$ cat src/rtl/uart_pkg.sv
// Shared UART definitions: parity encodings, receiver FSM states and the
// 3-sample majority helper.
package uart_pkg;

    localparam int OVS_DEFAULT = 16;

    localparam logic [1:0] PAR_NONE     = 2'b00;
    localparam logic [1:0] PAR_EVEN     = 2'b01;
    localparam logic [1:0] PAR_ODD      = 2'b10;
    localparam logic [1:0] PAR_NONE_ALT = 2'b11;

    typedef enum logic [2:0] {
        ST_IDLE      = 3'd0,
        ST_START     = 3'd1,
        ST_DATA      = 3'd2,
        ST_PARITY    = 3'd3,
        ST_STOP      = 3'd4,
        ST_WAIT_HIGH = 3'd5
    } rx_state_e;

    function automatic logic maj3(input logic [2:0] s);
        return (s[0] & s[1]) | (s[0] & s[2]) | (s[1] & s[2]);
    endfunction

endpackage

$ cat src/rtl/uart_baud_tick.sv
// Free-running sample-tick generator: one tick every max(baud_div,1) clocks.
module uart_baud_tick #(
    parameter int DIV_W = 16
) (
    input  logic             clk,
    input  logic             rst,
    input  logic [DIV_W-1:0] baud_div,
    output logic             tick
);

    logic [DIV_W-1:0] cnt;
    logic [DIV_W-1:0] last;

    // >= rather than == so a divider lowered on the fly cannot strand the count
    assign last = (baud_div == '0) ? '0 : baud_div - 1'b1;

    always_ff @(posedge clk or negedge rst) begin
        if (!rst) begin
            cnt  <= '0;
            tick <= 1'b0;
        end else if (cnt >= last) begin
            cnt  <= '0;
            tick <= 1'b1;
        end else begin
            cnt  <= cnt + 1'b1;
            tick <= 1'b0;
        end
    end

endmodule

$ cat src/rtl/uart_rx_cfg.sv
// Configurable UART receiver: oversampled majority-vote bit recovery with
// per-frame latched format and a valid/ready output holding register.
module uart_rx_cfg
    import uart_pkg::*;
#(
    parameter int DATA_W = 9,
    parameter int OVS    = OVS_DEFAULT,
    parameter int DIV_W  = 16
) (
    input  logic              clk,
    input  logic              rst,
    input  logic              rx,
    input  logic [DIV_W-1:0]  baud_div,
    input  logic [3:0]        data_bits,
    input  logic [1:0]        parity_mode,
    input  logic              stop_bits,
    output logic [DATA_W-1:0] rx_data,
    output logic              rx_valid,
    input  logic              rx_ready,
    output logic              parity_error,
    output logic              frame_error,
    output logic              break_det,
    output logic              overrun,
    output logic [2:0]        dbg_state
);

    localparam int PH_W = $clog2(OVS);
    localparam logic [PH_W-1:0] PH_A   = PH_W'(OVS / 2 - 1);
    localparam logic [PH_W-1:0] PH_B   = PH_W'(OVS / 2);
    localparam logic [PH_W-1:0] PH_C   = PH_W'(OVS / 2 + 1);
    localparam logic [PH_W-1:0] PH_END = PH_W'(OVS - 1);

    logic tick;

    uart_baud_tick #(.DIV_W(DIV_W)) u_baud_tick (
        .clk      (clk),
        .rst      (rst),
        .baud_div (baud_div),
        .tick     (tick)
    );

    logic              rx_m, rx_s, rx_prev;
    rx_state_e         state;
    logic [PH_W-1:0]   phase;
    logic [2:0]        samp;
    logic [3:0]        bit_cnt, nbits, nbits_in;
    logic              par_en, par_odd, stop2, stop_idx;
    logic [DATA_W-1:0] shift;
    logic              par_acc, any_one, ferr, perr;
    logic              vote_reg, vote_now, bit_end;
    logic              stop_last, stop_vote, stop_end, ferr_fin, brk_fin;

    assign dbg_state = state;
    assign nbits_in  = (data_bits > 4'(DATA_W)) ? 4'(DATA_W) : data_bits;
    assign vote_reg  = maj3(samp);
    assign vote_now  = maj3({rx_s, samp[1], samp[0]});
    assign bit_end   = tick && (phase == PH_END);

    // The final stop bit is closed right after its third sample so a
    // back-to-back start edge is never missed.
    assign stop_last = (stop_idx == stop2);
    assign stop_vote = stop_last ? vote_now : vote_reg;
    assign stop_end  = tick && (stop_last ? (phase == PH_C) : (phase == PH_END));
    assign ferr_fin  = ferr | ~stop_vote;
    assign brk_fin   = ~(any_one | (~stop_idx & stop_vote));

    always_ff @(posedge clk or negedge rst) begin
        if (!rst) begin
            rx_m <= 1'b1;
            rx_s <= 1'b1;
            rx_prev <= 1'b1;
        end else begin
            rx_m <= rx;
            rx_s <= rx_m;
            rx_prev <= rx_s;
        end
    end

    // Output handshake: rx_data and flags are held while rx_valid is high and
    // change only on an edge where rx_valid && rx_ready, or when a completing
    // frame is loaded into an empty/accepting slot in that same edge.
    always_ff @(posedge clk or negedge rst) begin
        if (!rst) begin
            state        <= ST_IDLE;
            phase        <= '0;
            samp         <= '0;
            bit_cnt      <= '0;
            nbits        <= '0;
            par_en       <= 1'b0;
            par_odd      <= 1'b0;
            stop2        <= 1'b0;
            stop_idx     <= 1'b0;
            shift        <= '0;
            par_acc      <= 1'b0;
            any_one      <= 1'b0;
            ferr         <= 1'b0;
            perr         <= 1'b0;
            rx_data      <= '0;
            rx_valid     <= 1'b0;
            parity_error <= 1'b0;
            frame_error  <= 1'b0;
            break_det    <= 1'b0;
            overrun      <= 1'b0;
        end else begin
            overrun <= 1'b0;
            if (rx_valid && rx_ready)
                rx_valid <= 1'b0;

            if (tick && state != ST_IDLE && state != ST_WAIT_HIGH) begin
                phase <= (phase == PH_END) ? '0 : phase + 1'b1;
                if (phase == PH_A) samp[0] <= rx_s;
                if (phase == PH_B) samp[1] <= rx_s;
                if (phase == PH_C) samp[2] <= rx_s;
            end

            case (state)
                ST_IDLE: begin
                    if (rx_prev && !rx_s) begin
                        state    <= ST_START;
                        phase    <= '0;
                        nbits    <= nbits_in;
                        par_en   <= (parity_mode == PAR_EVEN) || (parity_mode == PAR_ODD);
                        par_odd  <= (parity_mode == PAR_ODD);
                        stop2    <= stop_bits;
                        bit_cnt  <= '0;
                        stop_idx <= 1'b0;
                        shift    <= '0;
                        par_acc  <= 1'b0;
                        any_one  <= 1'b0;
                        ferr     <= 1'b0;
                        perr     <= 1'b0;
                    end
                end
                ST_START: begin
                    if (bit_end)
                        state <= vote_reg ? ST_IDLE : ST_DATA;
                end
                ST_DATA: begin
                    if (bit_end) begin
                        shift[bit_cnt] <= vote_reg;
                        par_acc        <= par_acc ^ vote_reg;
                        any_one        <= any_one | vote_reg;
                        bit_cnt        <= bit_cnt + 1'b1;
                        if (bit_cnt == nbits - 1'b1)
                            state <= par_en ? ST_PARITY : ST_STOP;
                    end
                end
                ST_PARITY: begin
                    if (bit_end) begin
                        perr    <= par_acc ^ vote_reg ^ par_odd;
                        any_one <= any_one | vote_reg;
                        state   <= ST_STOP;
                    end
                end
                ST_STOP: begin
                    if (stop_end) begin
                        if (!stop_last) begin
                            stop_idx <= 1'b1;
                            any_one  <= any_one | stop_vote;
                            ferr     <= ferr_fin;
                        end else begin
                            if (!rx_valid || rx_ready) begin
                                rx_data      <= shift;
                                rx_valid     <= 1'b1;
                                parity_error <= perr;
                                frame_error  <= ferr_fin;
                                break_det    <= brk_fin;
                            end else begin
                                overrun <= 1'b1;
                            end
                            state <= ferr_fin ? ST_WAIT_HIGH : ST_IDLE;
                        end
                    end
                end
                ST_WAIT_HIGH: begin
                    if (rx_s)
                        state <= ST_IDLE;
                end
                default: state <= ST_IDLE;
            endcase
        end
    end

endmodule

$ cat config.mk
export PLATFORM = asap7
export DESIGN_NAME = uart_rx_cfg
export DESIGN_NICKNAME = d
export VERILOG_FILES = /design/src/rtl/uart_pkg.sv /design/src/rtl/uart_baud_tick.sv /design/src/rtl/uart_rx_cfg.sv
export SDC_FILE = /design/constraint.sdc
export NUM_CORES = 1
export LEC_CHECK = 0
export BUFFER_PORTS_ARGS = -buffer_cell BUFx2_ASAP7_75t_R
export CORE_MARGIN = 1.2
export CORE_UTILIZATION = 30
export CORNER = WC
export DETAILED_ROUTE_END_ITERATION = 12
export PLACE_DENSITY = 0.51
export SLEW_MARGIN = 10
export SYNTH_ARGS = -nofsm -noshare
export SYNTH_HDL_FRONTEND = slang
export SYNTH_SLANG_ARGS = --single-unit
$ cat constraint.sdc
# times in ps, capacitances in fF
create_clock -name clk -period 901 [get_ports clk]
set_clock_uncertainty 20 [all_clocks]
set_input_delay 135.15 -clock clk [delete_from_list [all_inputs] [get_ports clk]]
set_output_delay 135.15 -clock clk [all_outputs]
set_load 3 [all_outputs]
======== Yosys cells after proc, flatten, opt, wreduce, memory -nomap -nowiden ========
Index checks and enable logic that the tools add are counted.
storage, ports and cells
  RAM bits ................................ 0
  input bits .............................. 27
  memories kept ........................... 0
  bits in read-only memories .............. 0
  latch bits .............................. 0
  logic and storage cells ................. 163
  register bits after elaboration ......... 69
  output and inout bits ................... 17
operators by class
  shift operators ......................... 0
  divide/modulo/power cells ............... 0
  $mul .................................... 0
  add/subtract/negate cells ............... 5
  eq/ne operators ......................... 24
  reductions and logical operators ........ 29
  magnitude comparators ................... 4
  multiplexer cells ....................... 55
  bitwise gates (word level) .............. 19
operators with widths
  kind                                                                   number
  16-bit 2-to-1 mux                                                      2
  3-bit 2-to-1 mux                                                       10
  4-bit 2-to-1 mux                                                       7
  1-bit 2-to-1 mux                                                       23
  9-bit 2-to-1 mux                                                       2
  2-bit inequality test (second input constant)                          9
  3-bit case mux with 6 select lines                                     1
  9-bit case mux with 2 select lines                                     1
  16-bit by 1-bit adder with 16-bit output (second input constant)       1
  16-bit >= comparator                                                   1
  16-bit zero test                                                       1
  16-bit by 1-bit subtractor with 16-bit output (second input constant)  1
  4-bit == test (second input constant)                                  3
  9-bit bitwise mux                                                      1
  4-bit by 1-bit adder with 4-bit output (second input constant)         2
  1-bit bitwise OR                                                       8
  1-bit case mux with 2 select lines                                     4
  4-bit case mux with 2 select lines                                     1
  2-bit AND reduction                                                    4
  4-bit AND reduction                                                    2
  8-bit AND reduction                                                    1
  1-bit logical AND                                                      7
  1-bit AND                                                              6
  3-bit by 2-bit == test with 1-bit output (second input constant)       2
  other kinds (26)                                                       36

======== Logic depth before layout (Yosys ltp) ========
Gate-level depths: netlist (run 1).
  depth in word-level cells ............... 10
  depth in mapped cells ................... 11
  depth with buffers taken out ............ 8

======== By module ========
From an unflattened synthesis (run 1), not the netlist that was laid out.
unflattened totals
  cells, all modules ...................... 494
  area, all modules ....................... 68.584 um^2
by module, submodules not included
  module          cells each  seq. area each (um^2)  area an instance (um^2)  times used
  uart_rx_cfg     305         19.712                 43.390                   1
  uart_baud_tick  189         6.444                  25.194                   1

======== Worst setup path after synthesis (run 1) ========
OpenSTA, ideal clock, no wires.
  path kind ............................... input to register
  start point ............................. input port baud_div[4]
  end point ............................... register u_baud_tick.tick
  required time ........................... 848.3 ps
  arrival time ............................ 651.2 ps
  path buffers ............................ 3
  library setup time ...................... 32.7 ps
  cell stages on the path ................. 11
  slack ................................... 197.1 ps
  path through ............................ BUFx3 -> OR4x1 -> OR3x2 -> OA21x2 -> AND2x2 -> OR5x1 -> OR5x1 -> OA211x2 -> BUFx6f -> BUFx12f -> INVx2
between the ends
  cells in the longest elaborated chain, start to end .. 4
  elaborated cells on any way between the ends .. 5
  those cells by class .................... add/sub (1); order compare (1); mux (2); reduce/logical (1)
ends and longest elaborated chain
  item                                                                                      line                  source
  start, declared                                                                           uart_rx_cfg.sv:13     input logic [DIV_W-1:0] baud_div,
  16-bit by 1-bit subtractor with 16-bit output / 16-bit zero test (equally long branches)  uart_baud_tick.sv:15  assign last = (baud_div == '0) ? '0 : baud_div - 1'b1;
  16-bit 2-to-1 mux *                                                                       uart_baud_tick.sv:15
  16-bit >= comparator *                                                                    uart_baud_tick.sv:21  end else if (cnt >= last) begin
  1-bit 2-to-1 mux *                                                                        uart_baud_tick.sv:21
  end signal, assigned                                                                      uart_baud_tick.sv:20  tick <= 1'b0;
  end signal, assigned                                                                      uart_baud_tick.sv:23  tick <= 1'b1;
  end signal, assigned                                                                      uart_baud_tick.sv:26  tick <= 1'b0;
  end, declared                                                                             uart_baud_tick.sv:8   output logic tick
Mark *: on every way between the ends. The rest lies on a longest branch, timed or not.
A chain may end at the register's enable or synchronous reset.

======== Worst setup path after layout (run 1) ========
  start point ............................. register u_baud_tick.cnt[0]
  end point ............................... register u_baud_tick.cnt[15]
between the ends
  cells in the longest elaborated chain, start to end .. 2
  elaborated cells on any way between the ends .. 3
  those cells by class .................... add/sub (1); order compare (1); mux (1)
ends and longest elaborated chain
  item                                                                                     line                                        source
  start, declared                                                                          uart_baud_tick.sv:11                        logic [DIV_W-1:0] cnt;
  start signal, assigned                                                                   uart_baud_tick.sv:25                        cnt <= cnt + 1'b1;
  16-bit by 1-bit adder with 16-bit output / 16-bit >= comparator (equally long branches)  uart_baud_tick.sv:25, uart_baud_tick.sv:21
  16-bit 2-to-1 mux *                                                                      uart_baud_tick.sv:21
Marked as above.

==> results of run 1 <==
[flip-flops by register name, summed over array words and instances, names as in the netlist, 3 cells and up]
| register | cells |
|---|---|
| nbits | 4 |
| samp | 3 |
| bit_cnt | 4 |
| dbg_state | 3 |
| shift | 9 |
| rx_data | 9 |
| u_baud_tick.cnt | 16 |
| phase | 4 |
[cell type report]
class                           instances  area, um2
Clock buffer                           15       1.72
Inverter                               51       2.25
Fill cell                            1033        135
Tap cell                              106       3.09
Timing Repair Buffer                   45       3.30
Sequential cell                        69       26.2
Multi-Input combinational cell        326       34.6
Tie cell                               69       3.02
[synth_stat cells (9+ instances only)]
| library cell | count | area share [%] |
|---|---|---|
| DFFASRHQNx1 | 69 | 40 |
| INVx1 | 50 | 3.4 |
| NAND2x1 | 38 | 5.1 |
| OR3x1 | 34 | 4.6 |
| OA21x2 | 31 | 4.9 |
| AO21x1 | 29 | 3.9 |
| AND3x1 | 26 | 3.5 |
| NOR2x1 | 19 | 2.6 |
| BUFx2 | 17 | 1.9 |
| AND2x2 | 16 | 2.2 |
| OAI21x1 | 16 | 2.9 |
| XNOR2x2 | 12 | 3.0 |
| XOR2x2 | 12 | 3.0 |
| OR2x2 | 11 | 1.5 |
| OR4x1 | 11 | 1.7 |
| AOI21x1 | 9 | 1.6 |
[stage by stage]
stage	utilization [%]	hold slack, ps	cell area [um2]	worst slack, ps
after global routing	35.4	11.8	74.2	199
after global placement	34.6	48.2	72.4	138
after floorplan	-	47.2	67.9	197
after CTS	35.4	16.8	74.2	215
final	35.4	21.7	74.2	217
after detailed placement	34.6	48.4	72.4	130
[metal layers]
layer | GRT usage, % | share of wire [%]
M2 | 11.6 | 43
M3 | 9.66 | 48
M4 | 2.19 | 6.4
M5 | 1.32 | 3.0
M6 | 0 | 0
M7 | 0 | 0
[cells in the final DEF, fill, tap and decap left out, drive strengths merged]
| master | count |
|---|---|
| AO21 | 29 |
| TIEHI | 69 |
| OAI21 | 16 |
| OR2 | 11 |
| OR3 | 35 |
| NAND2 | 38 |
| AO32 | 5 |
| NOR3 | 6 |
| OA21 | 31 |
| AND4 | 7 |
| AOI22 | 1 |
| XOR2 | 12 |
| OA221 | 1 |
| BUF | 60 |
| AO211 | 2 |
| AND2 | 22 |
| AOI21 | 9 |
| AO221 | 5 |
| XNOR2 | 12 |
| OA22 | 2 |
| DFFASRHQN | 69 |
| MAJ | 3 |
| NAND3 | 1 |
| AOI211 | 1 |
| AND3 | 29 |
| OR4 | 11 |
| OAI22 | 2 |
| AO22 | 4 |
| OA211 | 6 |
| INV | 51 |
| AOI221 | 1 |
| OR5 | 5 |
| NOR2 | 19 |
[worst register-to-register path, stage delays in order, from the launching register on]
cell	delay, ps
DFFASRHQNx1	127
OR5x1	109
OR4x1	84
OR3x1	62
OR2x2	50
OR3x1	64
OR3x1	57
XOR2x2	55
AND2x4	27
[power by group through the flow]
| stage | registers (mW) | logic, mW | clock network, mW |
|---|---|---|---|
| floorplan | 0.0788 | 0.0912 | 0 |
| finish | 0.0885 | 0.0914 | 0.0496 |
| CTS | 0.0886 | 0.0917 | 0.0509 |
| global route | 0.0902 | 0.0965 | 0.0534 |
| global placement | 0.0898 | 0.0906 | 0 |
| detailed placement | 0.0901 | 0.0915 | 0 |
[cells by family (layout without fill, tap and decap cells)]
group                      Yosys count  count (layout)  share of synthesized area, %
other                                1              69                        0.0674
AOI/OAI and AO/OA                  115             115                          20.0
buffers and inverters               72             111                          6.27
and+or+nand+nor                    184             184                          26.8
xor gates and xnor gates            24              24                          5.93
adders and majority gates            3               3                         0.607
DFF                                 69              69                          40.3
[how the worst min path moves through the flow]
| stage | slack, ps | to | depth (start not counted) |
|---|---|---|---|
| detailed placement | 48 | rx_s | 1 |
| finish | 22 | rx_m | 1 |
| global route | 12 | rx_m | 1 |
| floorplan | 47 | rx_s | 1 |
| CTS | 17 | rx_m | 1 |
| global placement | 48 | rx_s | 1 |
==> results.py, run 1 <==
metrics = {
    "synthesis": {
        "synth_area_um2": 64.9,
        "synthCells": 468,
        "synth_ff_type": "DFFASRHQNx1",
        "yosys_warnings": 1,
        "ys_seq_area_share_pct": 40.3,
        "async_reset_ff_share_pct": 100,
        "synth-seq-cells": 69,
        "syn-mean-instance-area_um2": 0.139,
        "synth_cell_types": 40,
    },
    "clock_network": {
        "numCtsBuffers": 9,
        "cts_tree": "done",
        "ctsHoldBuffers": 0,
        "ctsResizeCount": 0,
        "clock-sinks": 69,
        "ctsLongestPathBuffers": 2,
        "cts-root-buf": "BUFx4",
        "cts.clk_slew.worst_paths_ps": 32,
        "h-tree-depth": 3,
        "cts_setup_buffers": 0,
        "clk_latency_ps": 91,
    },
    "route": {
        "via_per_inst": 6.60,
        "wl_um": 1190,
        "drtIter0Drc": 97,
        "wl_m2_um": 510,
        "drtPass1Iterations": 4,
        "wl_per_cell_um": 1.74,
        "antenna_left": 0,
        "drc": 0,
        "via_count": 4496,
        "dr_wl_m3_um": 563,
        "m4_wirelength_um": 76,
    },
    "place": {
        "portBuffers": 43,
        "gp_congestion": 0.536,
        "hpwl_um": 894,
        "place_inst": 666,
    },
    "critical_path": {
        "cp_cell_sequence": "OR5x1 -> OR4x1 -> OR3x1 -> OR2x2 -> OR3x1 -> OR3x1 -> XOR2x2 -> AND2x4",
        "worst-path-max-fanout": 6,
        "critical_path_arrival_ps": 726,
        "timing.rr.start": "u_baud_tick.cnt[0]",
        "cp_num_buf_inv": 0,
        "cp.depth": 8,
        "cp_top_family": "simple AND/OR/NAND/NOR gates",
        "rrSetupSlack_ps": 217,
        "end_kind": "register",
        "r2r_cells": 8,
        "cpMostUsedCell": "OR3x1",
        "slowest_stage": "DFFASRHQNx1",
        "crit_start": "u_baud_tick.cnt[0]",
        "setup.worst_path.start_class": "register",
        "worstPathRequired_ps": 943,
        "r2r-end": "u_baud_tick.cnt[15]",
        "critPathMaxStageDelay_ps": 127,
        "critPathCapture": "u_baud_tick.cnt[15]",
        "crit_type": "register to register",
    },
    "cells_and_area": {
        "final_layout_size_suffix_gt1_share_pct": 29.0,
        "stdcell_count": 681,
        "syn_to_final_growth_pct": 14.3,
        "diodes": 0,
        "nets": 598,
    },
    "power": {
        "switching_power_mw": 0.0842,
        "swShare_pct": 36.7,
        "vdd.ir_drop.worst_mv": 0.752,
        "combPwrFrac_pct": 39.8,
        "p_seq_share_pct": 38.6,
        "p_leak_nw": 726,
        "power.internal_mw": 0.145,
        "power-per-cell-area_nw_per_um2": 3090,
        "clock_power_share_pct": 21.6,
        "finalPower_mw": 0.229,
    },
    "floorplanning": {
        "die_x_um": 17.1,
        "die_area_um2": 293,
        "io_pins": 44,
        "die_y_um": 17.1,
        "coreArea_um2": 209,
        "start_util_pct": 31.0,
        "core.rowCount": 53,
    },
    "sta": {
        "finalMaxSlewViolations": 0,
        "hold_violations": 0,
        "setup_viol": 0,
        "worst_pin_slew_ps": 249,
        "rsz0062_at_grt": "no",
        "post-route-period-util_pct": 75.9,
        "setup_tns_ps": 0,
        "relSlewSlack_pct": 22.2,
        "fmax_mhz": 1460,
        "min_period_ps": 684,
    },
    "global_route": {
        "overflow": 0,
        "gr-usage-all-layers_pct": 5.07,
        "grt_pass1_wl_um": 2000,
        "grt_max_degree": 46,
        "grt_pass1_vias": 4210,
    },
    "job": {
        "maxCapViolations": 0,
    },
    "status": {
        "status": "complete, no violations",
    },
    "min_path": {
        "hold_path.class": "primary input to register",
        "hp-start": "rx",
    },
}
No activity file was read; power rests on OpenSTA's default activity.
==> run 2: changes to the inputs <==
Settings changed: ABC_AREA set to 1, PLACE_DENSITY 0.51 to 0.52.
Clock period 901 ps to 580 ps, I/O delays scaled along.
==> run 2 against run 1 <==
Compared with the run above:
- non-clock buffer count up 28
- largest power group unchanged
- combinational power up 100%
- die area up 5.9%
- critical path depth unchanged
- sequential share of layout area down 3.1 points
- utilization up 0.81 points
- worst setup slack worse by 190 ps
- sequential power up 34%
- register-to-register slack worse by 190 ps
- synthesized cell count up 10%
- wire length up 0.59%
- count of clock-buffer cells in the layout down 5
==> results.py, run 2 <==
metrics = {
    "synthesis": {
        "synth-seq-cells": 69,
        "syn-mean-instance-area_um2": 0.135,
        "async_reset_ff_share_pct": 100,
        "yosys.area_share.adder_pct": 0.379,
        "ys_seq_area_share_pct": 37.7,
        "synth_compound_area_share_pct": 21.0,
        "synth_area_um2": 69.3,
        "yosys.area_share.simple_pct": 26.7,
        "yosys_warnings": 1,
        "synth_cell_types": 36,
        "synthCells": 515,
        "yosysMostFrequentCell": "INVx1",
        "synth_area_leaders": "DFFASRHQNx1, NOR2x1, AO21x1",
        "synth_ff_type": "DFFASRHQNx1",
        "netlist.area_leader.share_pct": 37.7,
        "synth_xor_area_share_pct": 6.71,
        "synth_top_area_cell": "DFFASRHQNx1",
        "synth.top_cells.by_count": "INVx1, DFFASRHQNx1, NOR2x1",
        "synth_comb_area_leader": "simple AND/OR/NAND/NOR gates",
    },
    "critical_path": {
        "critical_path_arrival_ps": 602,
        "cp.depth": 8,
        "worstPathRequired_ps": 625,
        "cp_num_buf_inv": 2,
        "r2r-end": "shift[5]",
        "critPathMaxStageDelay_ps": 115,
        "timing.rr.start": "dbg_state[2]",
        "setup.worst_path.start_class": "register",
        "cp_cell_sequence": "INVx1 -> NOR2x1 -> AND2x2 -> NOR2x1 -> INVx1 -> OR4x1 -> OAI21x1 -> OA21x2",
        "rrSetupSlack_ps": 23,
        "cp_top_family": "simple AND/OR/NAND/NOR gates",
        "critPathCapture": "shift[5]",
        "crit_start": "dbg_state[2]",
        "r2r_cells": 8,
        "end_kind": "register",
        "slowest_stage": "DFFASRHQNx1",
        "crit_type": "register to register",
        "worst-path-max-fanout": 8,
    },
    "clock_network": {
        "ctsLongestPathBuffers": 2,
        "h-tree-depth": 3,
        "cts_setup_buffers": 0,
        "numCtsBuffers": 9,
        "cts.clk_slew.worst_paths_ps": 37,
        "cts-root-buf": "BUFx4",
        "ctsHoldBuffers": 6,
        "cts_tree": "done",
        "clk_latency_ps": 94,
        "clock-sinks": 69,
        "ctsResizeCount": 0,
    },
    "floorplanning": {
        "die_area_um2": 310,
        "die_x_um": 17.6,
        "die_y_um": 17.6,
        "core.rowCount": 55,
        "io_pins": 44,
        "coreArea_um2": 225,
        "start_util_pct": 30.9,
    },
    "cells_and_area": {
        "diodes": 0,
        "stdcell_count": 766,
        "final_common_cell": "INVx1",
        "syn_to_final_growth_pct": 17.3,
        "nets": 678,
        "final_cell_mix": "INVx1, DFFASRHQNx1, TIEHIx1, BUFx2, NOR2x1",
        "final_layout_size_suffix_gt1_share_pct": 25.5,
        "top_regs": "u_baud_tick.cnt x16, rx_data x9, shift x9",
        "largest-register": "u_baud_tick.cnt",
        "largest_reg_flops": 16,
    },
    "sta": {
        "min_period_ps": 557,
        "hold_violations": 0,
        "setup_slack_ps": 22.7,
        "finalMaxSlewViolations": 0,
        "worst_pin_slew_ps": 186,
        "setup_viol": 0,
        "fmax_mhz": 1790,
        "post-route-period-util_pct": 96.1,
        "relSlewSlack_pct": 41.9,
        "holdWs_ps": 7.87,
        "rsz0062_at_grt": "no",
    },
    "power": {
        "power-per-cell-area_nw_per_um2": 4650,
        "vdd.ir_drop.worst_mv": 1.39,
        "p_leak_nw": 813,
    },
    "route": {
        "drc": 0,
        "wl_um": 1190,
        "wl_per_cell_um": 1.56,
        "antenna_left": 0,
        "drtIter0Drc": 77,
        "via_per_inst": 6.00,
        "via_count": 4598,
        "drtPass1Iterations": 4,
    },
    "place": {
        "hpwl_um": 963,
        "place_inst": 744,
        "gp_congestion": 0.520,
        "portBuffers": 43,
        "pre_cts_slack_ps": -8.33,
    },
    "job": {
        "maxCapViolations": 0,
    },
    "status": {
        "status": "complete, no violations",
    },
    "global_route": {
        "grt_max_degree": 39,
        "grt_pass1_wl_um": 2030,
        "gr-usage-all-layers_pct": 4.98,
        "grt_pass1_vias": 4414,
        "overflow": 0,
    },
    "min_path": {
        "hold_path.class": "primary input to register",
    },
}
## run 2: changes by cell type in the layout (fill, tap and decap cells not counted), sizes merged, moves of 18 or more
cell	before	now
NOR2	19	60
INV	51	89
OR3	35	11
BUF	60	83
OA21	31	11
AO21	29	47
## run 2: where the power goes
part           switching (mW)  internal [mW]  leakage [nW]
registers              0.0156          0.103           151
clock network          0.0429         0.0321          28.3
logic                   0.103         0.0798           633
total                   0.162          0.215           813
## run 2: how the worst min path moves through the flow
| stage | to | depth (start not counted) | start | slack (ps) |
|---|---|---|---|---|
| floorplan | rx_m | 0 | rst | 24 |
| global placement | rx_s | 1 | rx_m | 48 |
| detailed placement | rx_s | 1 | rx_m | 48 |
| CTS | nbits[3] | 3 | data_bits[3] | 6 |
| global route | nbits[3] | 3 | data_bits[3] | 5 |
| finish | nbits[3] | 3 | data_bits[3] | 8 |
## run 2: layout make-up
class | count | area, um2
fill | 1146 | 143
multi-input combinational | 346 | 38.0
sequential | 69 | 26.2
clock inverter | 6 | 0.554
timing repair buffer | 73 | 5.67
inverter | 83 | 3.63
clock buffer | 10 | 1.12
tap | 110 | 3.21
tie | 69 | 3.02
## run 2: worst min-delay path: stages
cell	delay, ps
BUFx2	26
NOR2x1	21
AOI21x1	15
## run 2: stage by stage
| step | setup TNS (ps) | utilization (%) | power (mW) | instance area (um2) |
|---|---|---|---|---|
| 2_1_floorplan | 0 | - | 0.278 | 72.3 |
| 3_3_place_gp | 0 | 35.3 | 0.305 | 79.2 |
| 3_5_place_dp | -84.8 | 35.3 | 0.307 | 79.2 |
| 4_1_cts | 0 | 36.2 | 0.382 | 81.3 |
| 5_1_grt | 0 | 36.2 | 0.397 | 81.3 |
| 6_report | 0 | 36.2 | 0.378 | 81.3 |
## run 2: logic make-up (layout without fill, tap and decap cells)
kind of cell,count (synthesis),count (layout)
flip-flops,69,69
AO/OA/AOI/OAI,128,128
buffers and inverters,99,172
XOR/XNOR,29,29
adder cells (fa/ha/maj),2,2
other,1,69
AND/OR/NAND/NOR,187,187
## run 2: layer usage
metal	global-route usage (%)	share of wire, %	wire length (um)	up-vias
M4	1.17	5.6	67	43
M2	11.8	43	507	2556
M5	2.06	4.3	51	0
M3	9.46	47	566	128
M6	0	0	0	0
M7	0	0	0	-
M1	-	-	-	1871
==> run 3: changes to the inputs <==
Settings changed: ABC_AREA 1 to unset, PLACE_DENSITY 0.52 to 0.53, SKIP_CTS_REPAIR_TIMING set to 1.
==> run 3 against run 2 <==
Compared with the run above:
- final area down 3.3%
- non-clock buffer count up 31
- largest cell class unchanged
- fmax down 2.9%
- sequential cell count unchanged
- clock power up 3.3%
- count of clock-buffer cells in the layout up 3
- sequential share of layout area up 1.1 points
- critical path type is now primary input to register
- largest power group unchanged
==> results.py, run 3 (same netlist as run 1, synthesis figures left out) <==
metrics = {
    "status": {
        "status": "complete, no violations",
    },
    "critical_path": {
        "r2r-end": "u_baud_tick.cnt[15]",
        "worstPathRequired_ps": 644,
        "crit_start": "baud_div[3]",
        "setup.worst_path.start_class": "primary input",
        "rrSetupSlack_ps": 17,
        "end_kind": "register",
        "r2r_cells": 8,
        "critPathCapture": "u_baud_tick.cnt[1]",
        "timing.rr.start": "u_baud_tick.cnt[1]",
        "worst-path-max-fanout": 17,
        "crit_type": "primary input to register",
        "critical_path_arrival_ps": 637,
    },
    "place": {
        "dpl_cell_area_um2": 76.4,
        "gp_congestion": 0.502,
        "hpwl_um": 893,
        "portBuffers": 43,
    },
    "cells_and_area": {
        "multi_input_area_um2": 34.6,
        "largest_reg_flops": 16,
        "largest-register": "u_baud_tick.cnt",
        "regArea_um2": 26.2,
        "nets": 657,
        "syn_to_final_growth_pct": 21.1,
        "final_common_cell": "BUFx2",
        "final_area_um2": 78.6,
        "diodes": 0,
        "nFillCells": 1048,
        "top_regs": "u_baud_tick.cnt x16, rx_data x9, shift x9",
        "final_layout_size_suffix_gt1_share_pct": 35.6,
        "final_cell_mix": "BUFx2, DFFASRHQNx1, TIEHIx1, INVx1, NAND2x1",
    },
    "clock_network": {
        "ctsLongestPathBuffers": 2,
        "h-tree-depth": 3,
        "cts.clk_slew.worst_paths_ps": 31,
        "cts-root-buf": "BUFx4",
        "clk_latency_ps": 92,
        "clock-sinks": 69,
        "numCtsBuffers": 9,
        "cts_tree": "done",
    },
    "global_route": {
        "grt.busiest_layer": "M2",
        "grt_max_degree": 52,
        "gr-usage-all-layers_pct": 4.94,
        "use_m2_pct": 10.9,
        "overflow": 0,
        "grt_pass1_wl_um": 1960,
        "grt_pass1_vias": 4340,
        "use_m4_pct": 1.39,
        "m3_usage_pct": 9.73,
    },
    "sta": {
        "setup_viol": 0,
        "relSlewSlack_pct": 26.1,
        "finalMaxSlewViolations": 0,
        "worst_pin_slew_ps": 237,
        "post-route-period-util_pct": 98.9,
        "fmax_mhz": 1740,
        "min_period_ps": 574,
        "rsz0062_at_grt": "no",
        "hold_violations": 0,
    },
    "floorplanning": {
        "start_util_pct": 31.0,
        "die_x_um": 17.1,
        "die_area_um2": 293,
        "coreArea_um2": 209,
        "core.rowCount": 53,
        "io_pins": 44,
        "die_y_um": 17.1,
    },
    "route": {
        "wl_per_cell_um": 1.54,
        "wl_um": 1140,
        "drc": 0,
        "antenna_left": 0,
        "drtPass1Iterations": 3,
        "via_per_inst": 6.09,
        "drtIter0Drc": 130,
        "via_count": 4504,
    },
    "power": {
        "finalPower_mw": 0.368,
        "power-per-cell-area_nw_per_um2": 4680,
        "vdd.ir_drop.worst_mv": 1.65,
        "p_leak_nw": 807,
    },
    "job": {
        "maxCapViolations": 0,
    },
    "min_path": {
        "hold_path.class": "primary input to register",
    },
}
==> run 3: cell count changes in the layout (fill, tap and decap cells not counted), sizes merged, moves of 15 or more <==
| cell | change |
|---|---|
| AO21 | -18 |
| AOI211 | -15 |
| BUF | +34 |
| INV | -36 |
| NOR2 | -41 |
| OA21 | +20 |
| OR3 | +24 |
==> run 3: worst min-delay path by stage <==
stage          slack, ps           start  cells past startpoint  endpoint
3_3_place_gp          51            rx_m                      1      rx_s
4_1_cts              -30              rx                      1      rx_m
6_report               9  parity_mode[0]                      3   par_odd
2_1_floorplan         24             rst                      0      rx_m
5_1_grt                4  parity_mode[0]                      3   par_odd
3_5_place_dp          50            rx_m                      1      rx_s
==> run 3: stage by stage <==
| step | instances | TNS (ps) | util [%] | hold slack (ps) | worst slack [ps] |
|---|---|---|---|---|---|
| after global routing | 740 | 0 | 37.5 | 3.66 | 2.49 |
| final | 740 | 0 | 37.5 | 9.01 | 6.19 |
| after CTS | 734 | 0 | 37.3 | -30.1 | 3.19 |
| after global placement | 719 | -1345 | 36.5 | 50.6 | -85.6 |
| after floorplan | 536 | -796 | - | 24.2 | -64.4 |
| after detailed placement | 719 | -1474 | 36.5 | 49.9 | -90.1 |
==> run 3: layer usage <==
layer,part of all wire (%),routed length [um]
M7,0,0
M6,0,0
M5,3.4,39
M4,5.6,64
M3,49,558
M2,42,477
==> run 3: where the power goes <==
group          internal [mW]  total, mW  switching (mW)
combinational         0.0864      0.164          0.0768
clock                 0.0402     0.0775          0.0373
sequential             0.106      0.126          0.0203
total                  0.232      0.368           0.134
==> run 3: area by class of cell <==
type,count,area share (%)
Clock buffer,13,2.00
Clock inverter,2,0.223
Inverter,51,2.86
Multi-Input combinational cell,326,44.0
Sequential cell,69,33.3
Tap cell,106,3.93
Tie cell,69,3.84
Timing Repair Buffer,104,9.83
==> run 3: worst max-delay path, cell delays in order <==
cell	delay, ps
BUFx2	25
OR4x1	81
BUFx3	49
OR3x1	48
XNOR2x2	46
OA221x2	59
OR3x1	45
AO221x1	45
OA211x2	95
AND2x4	52
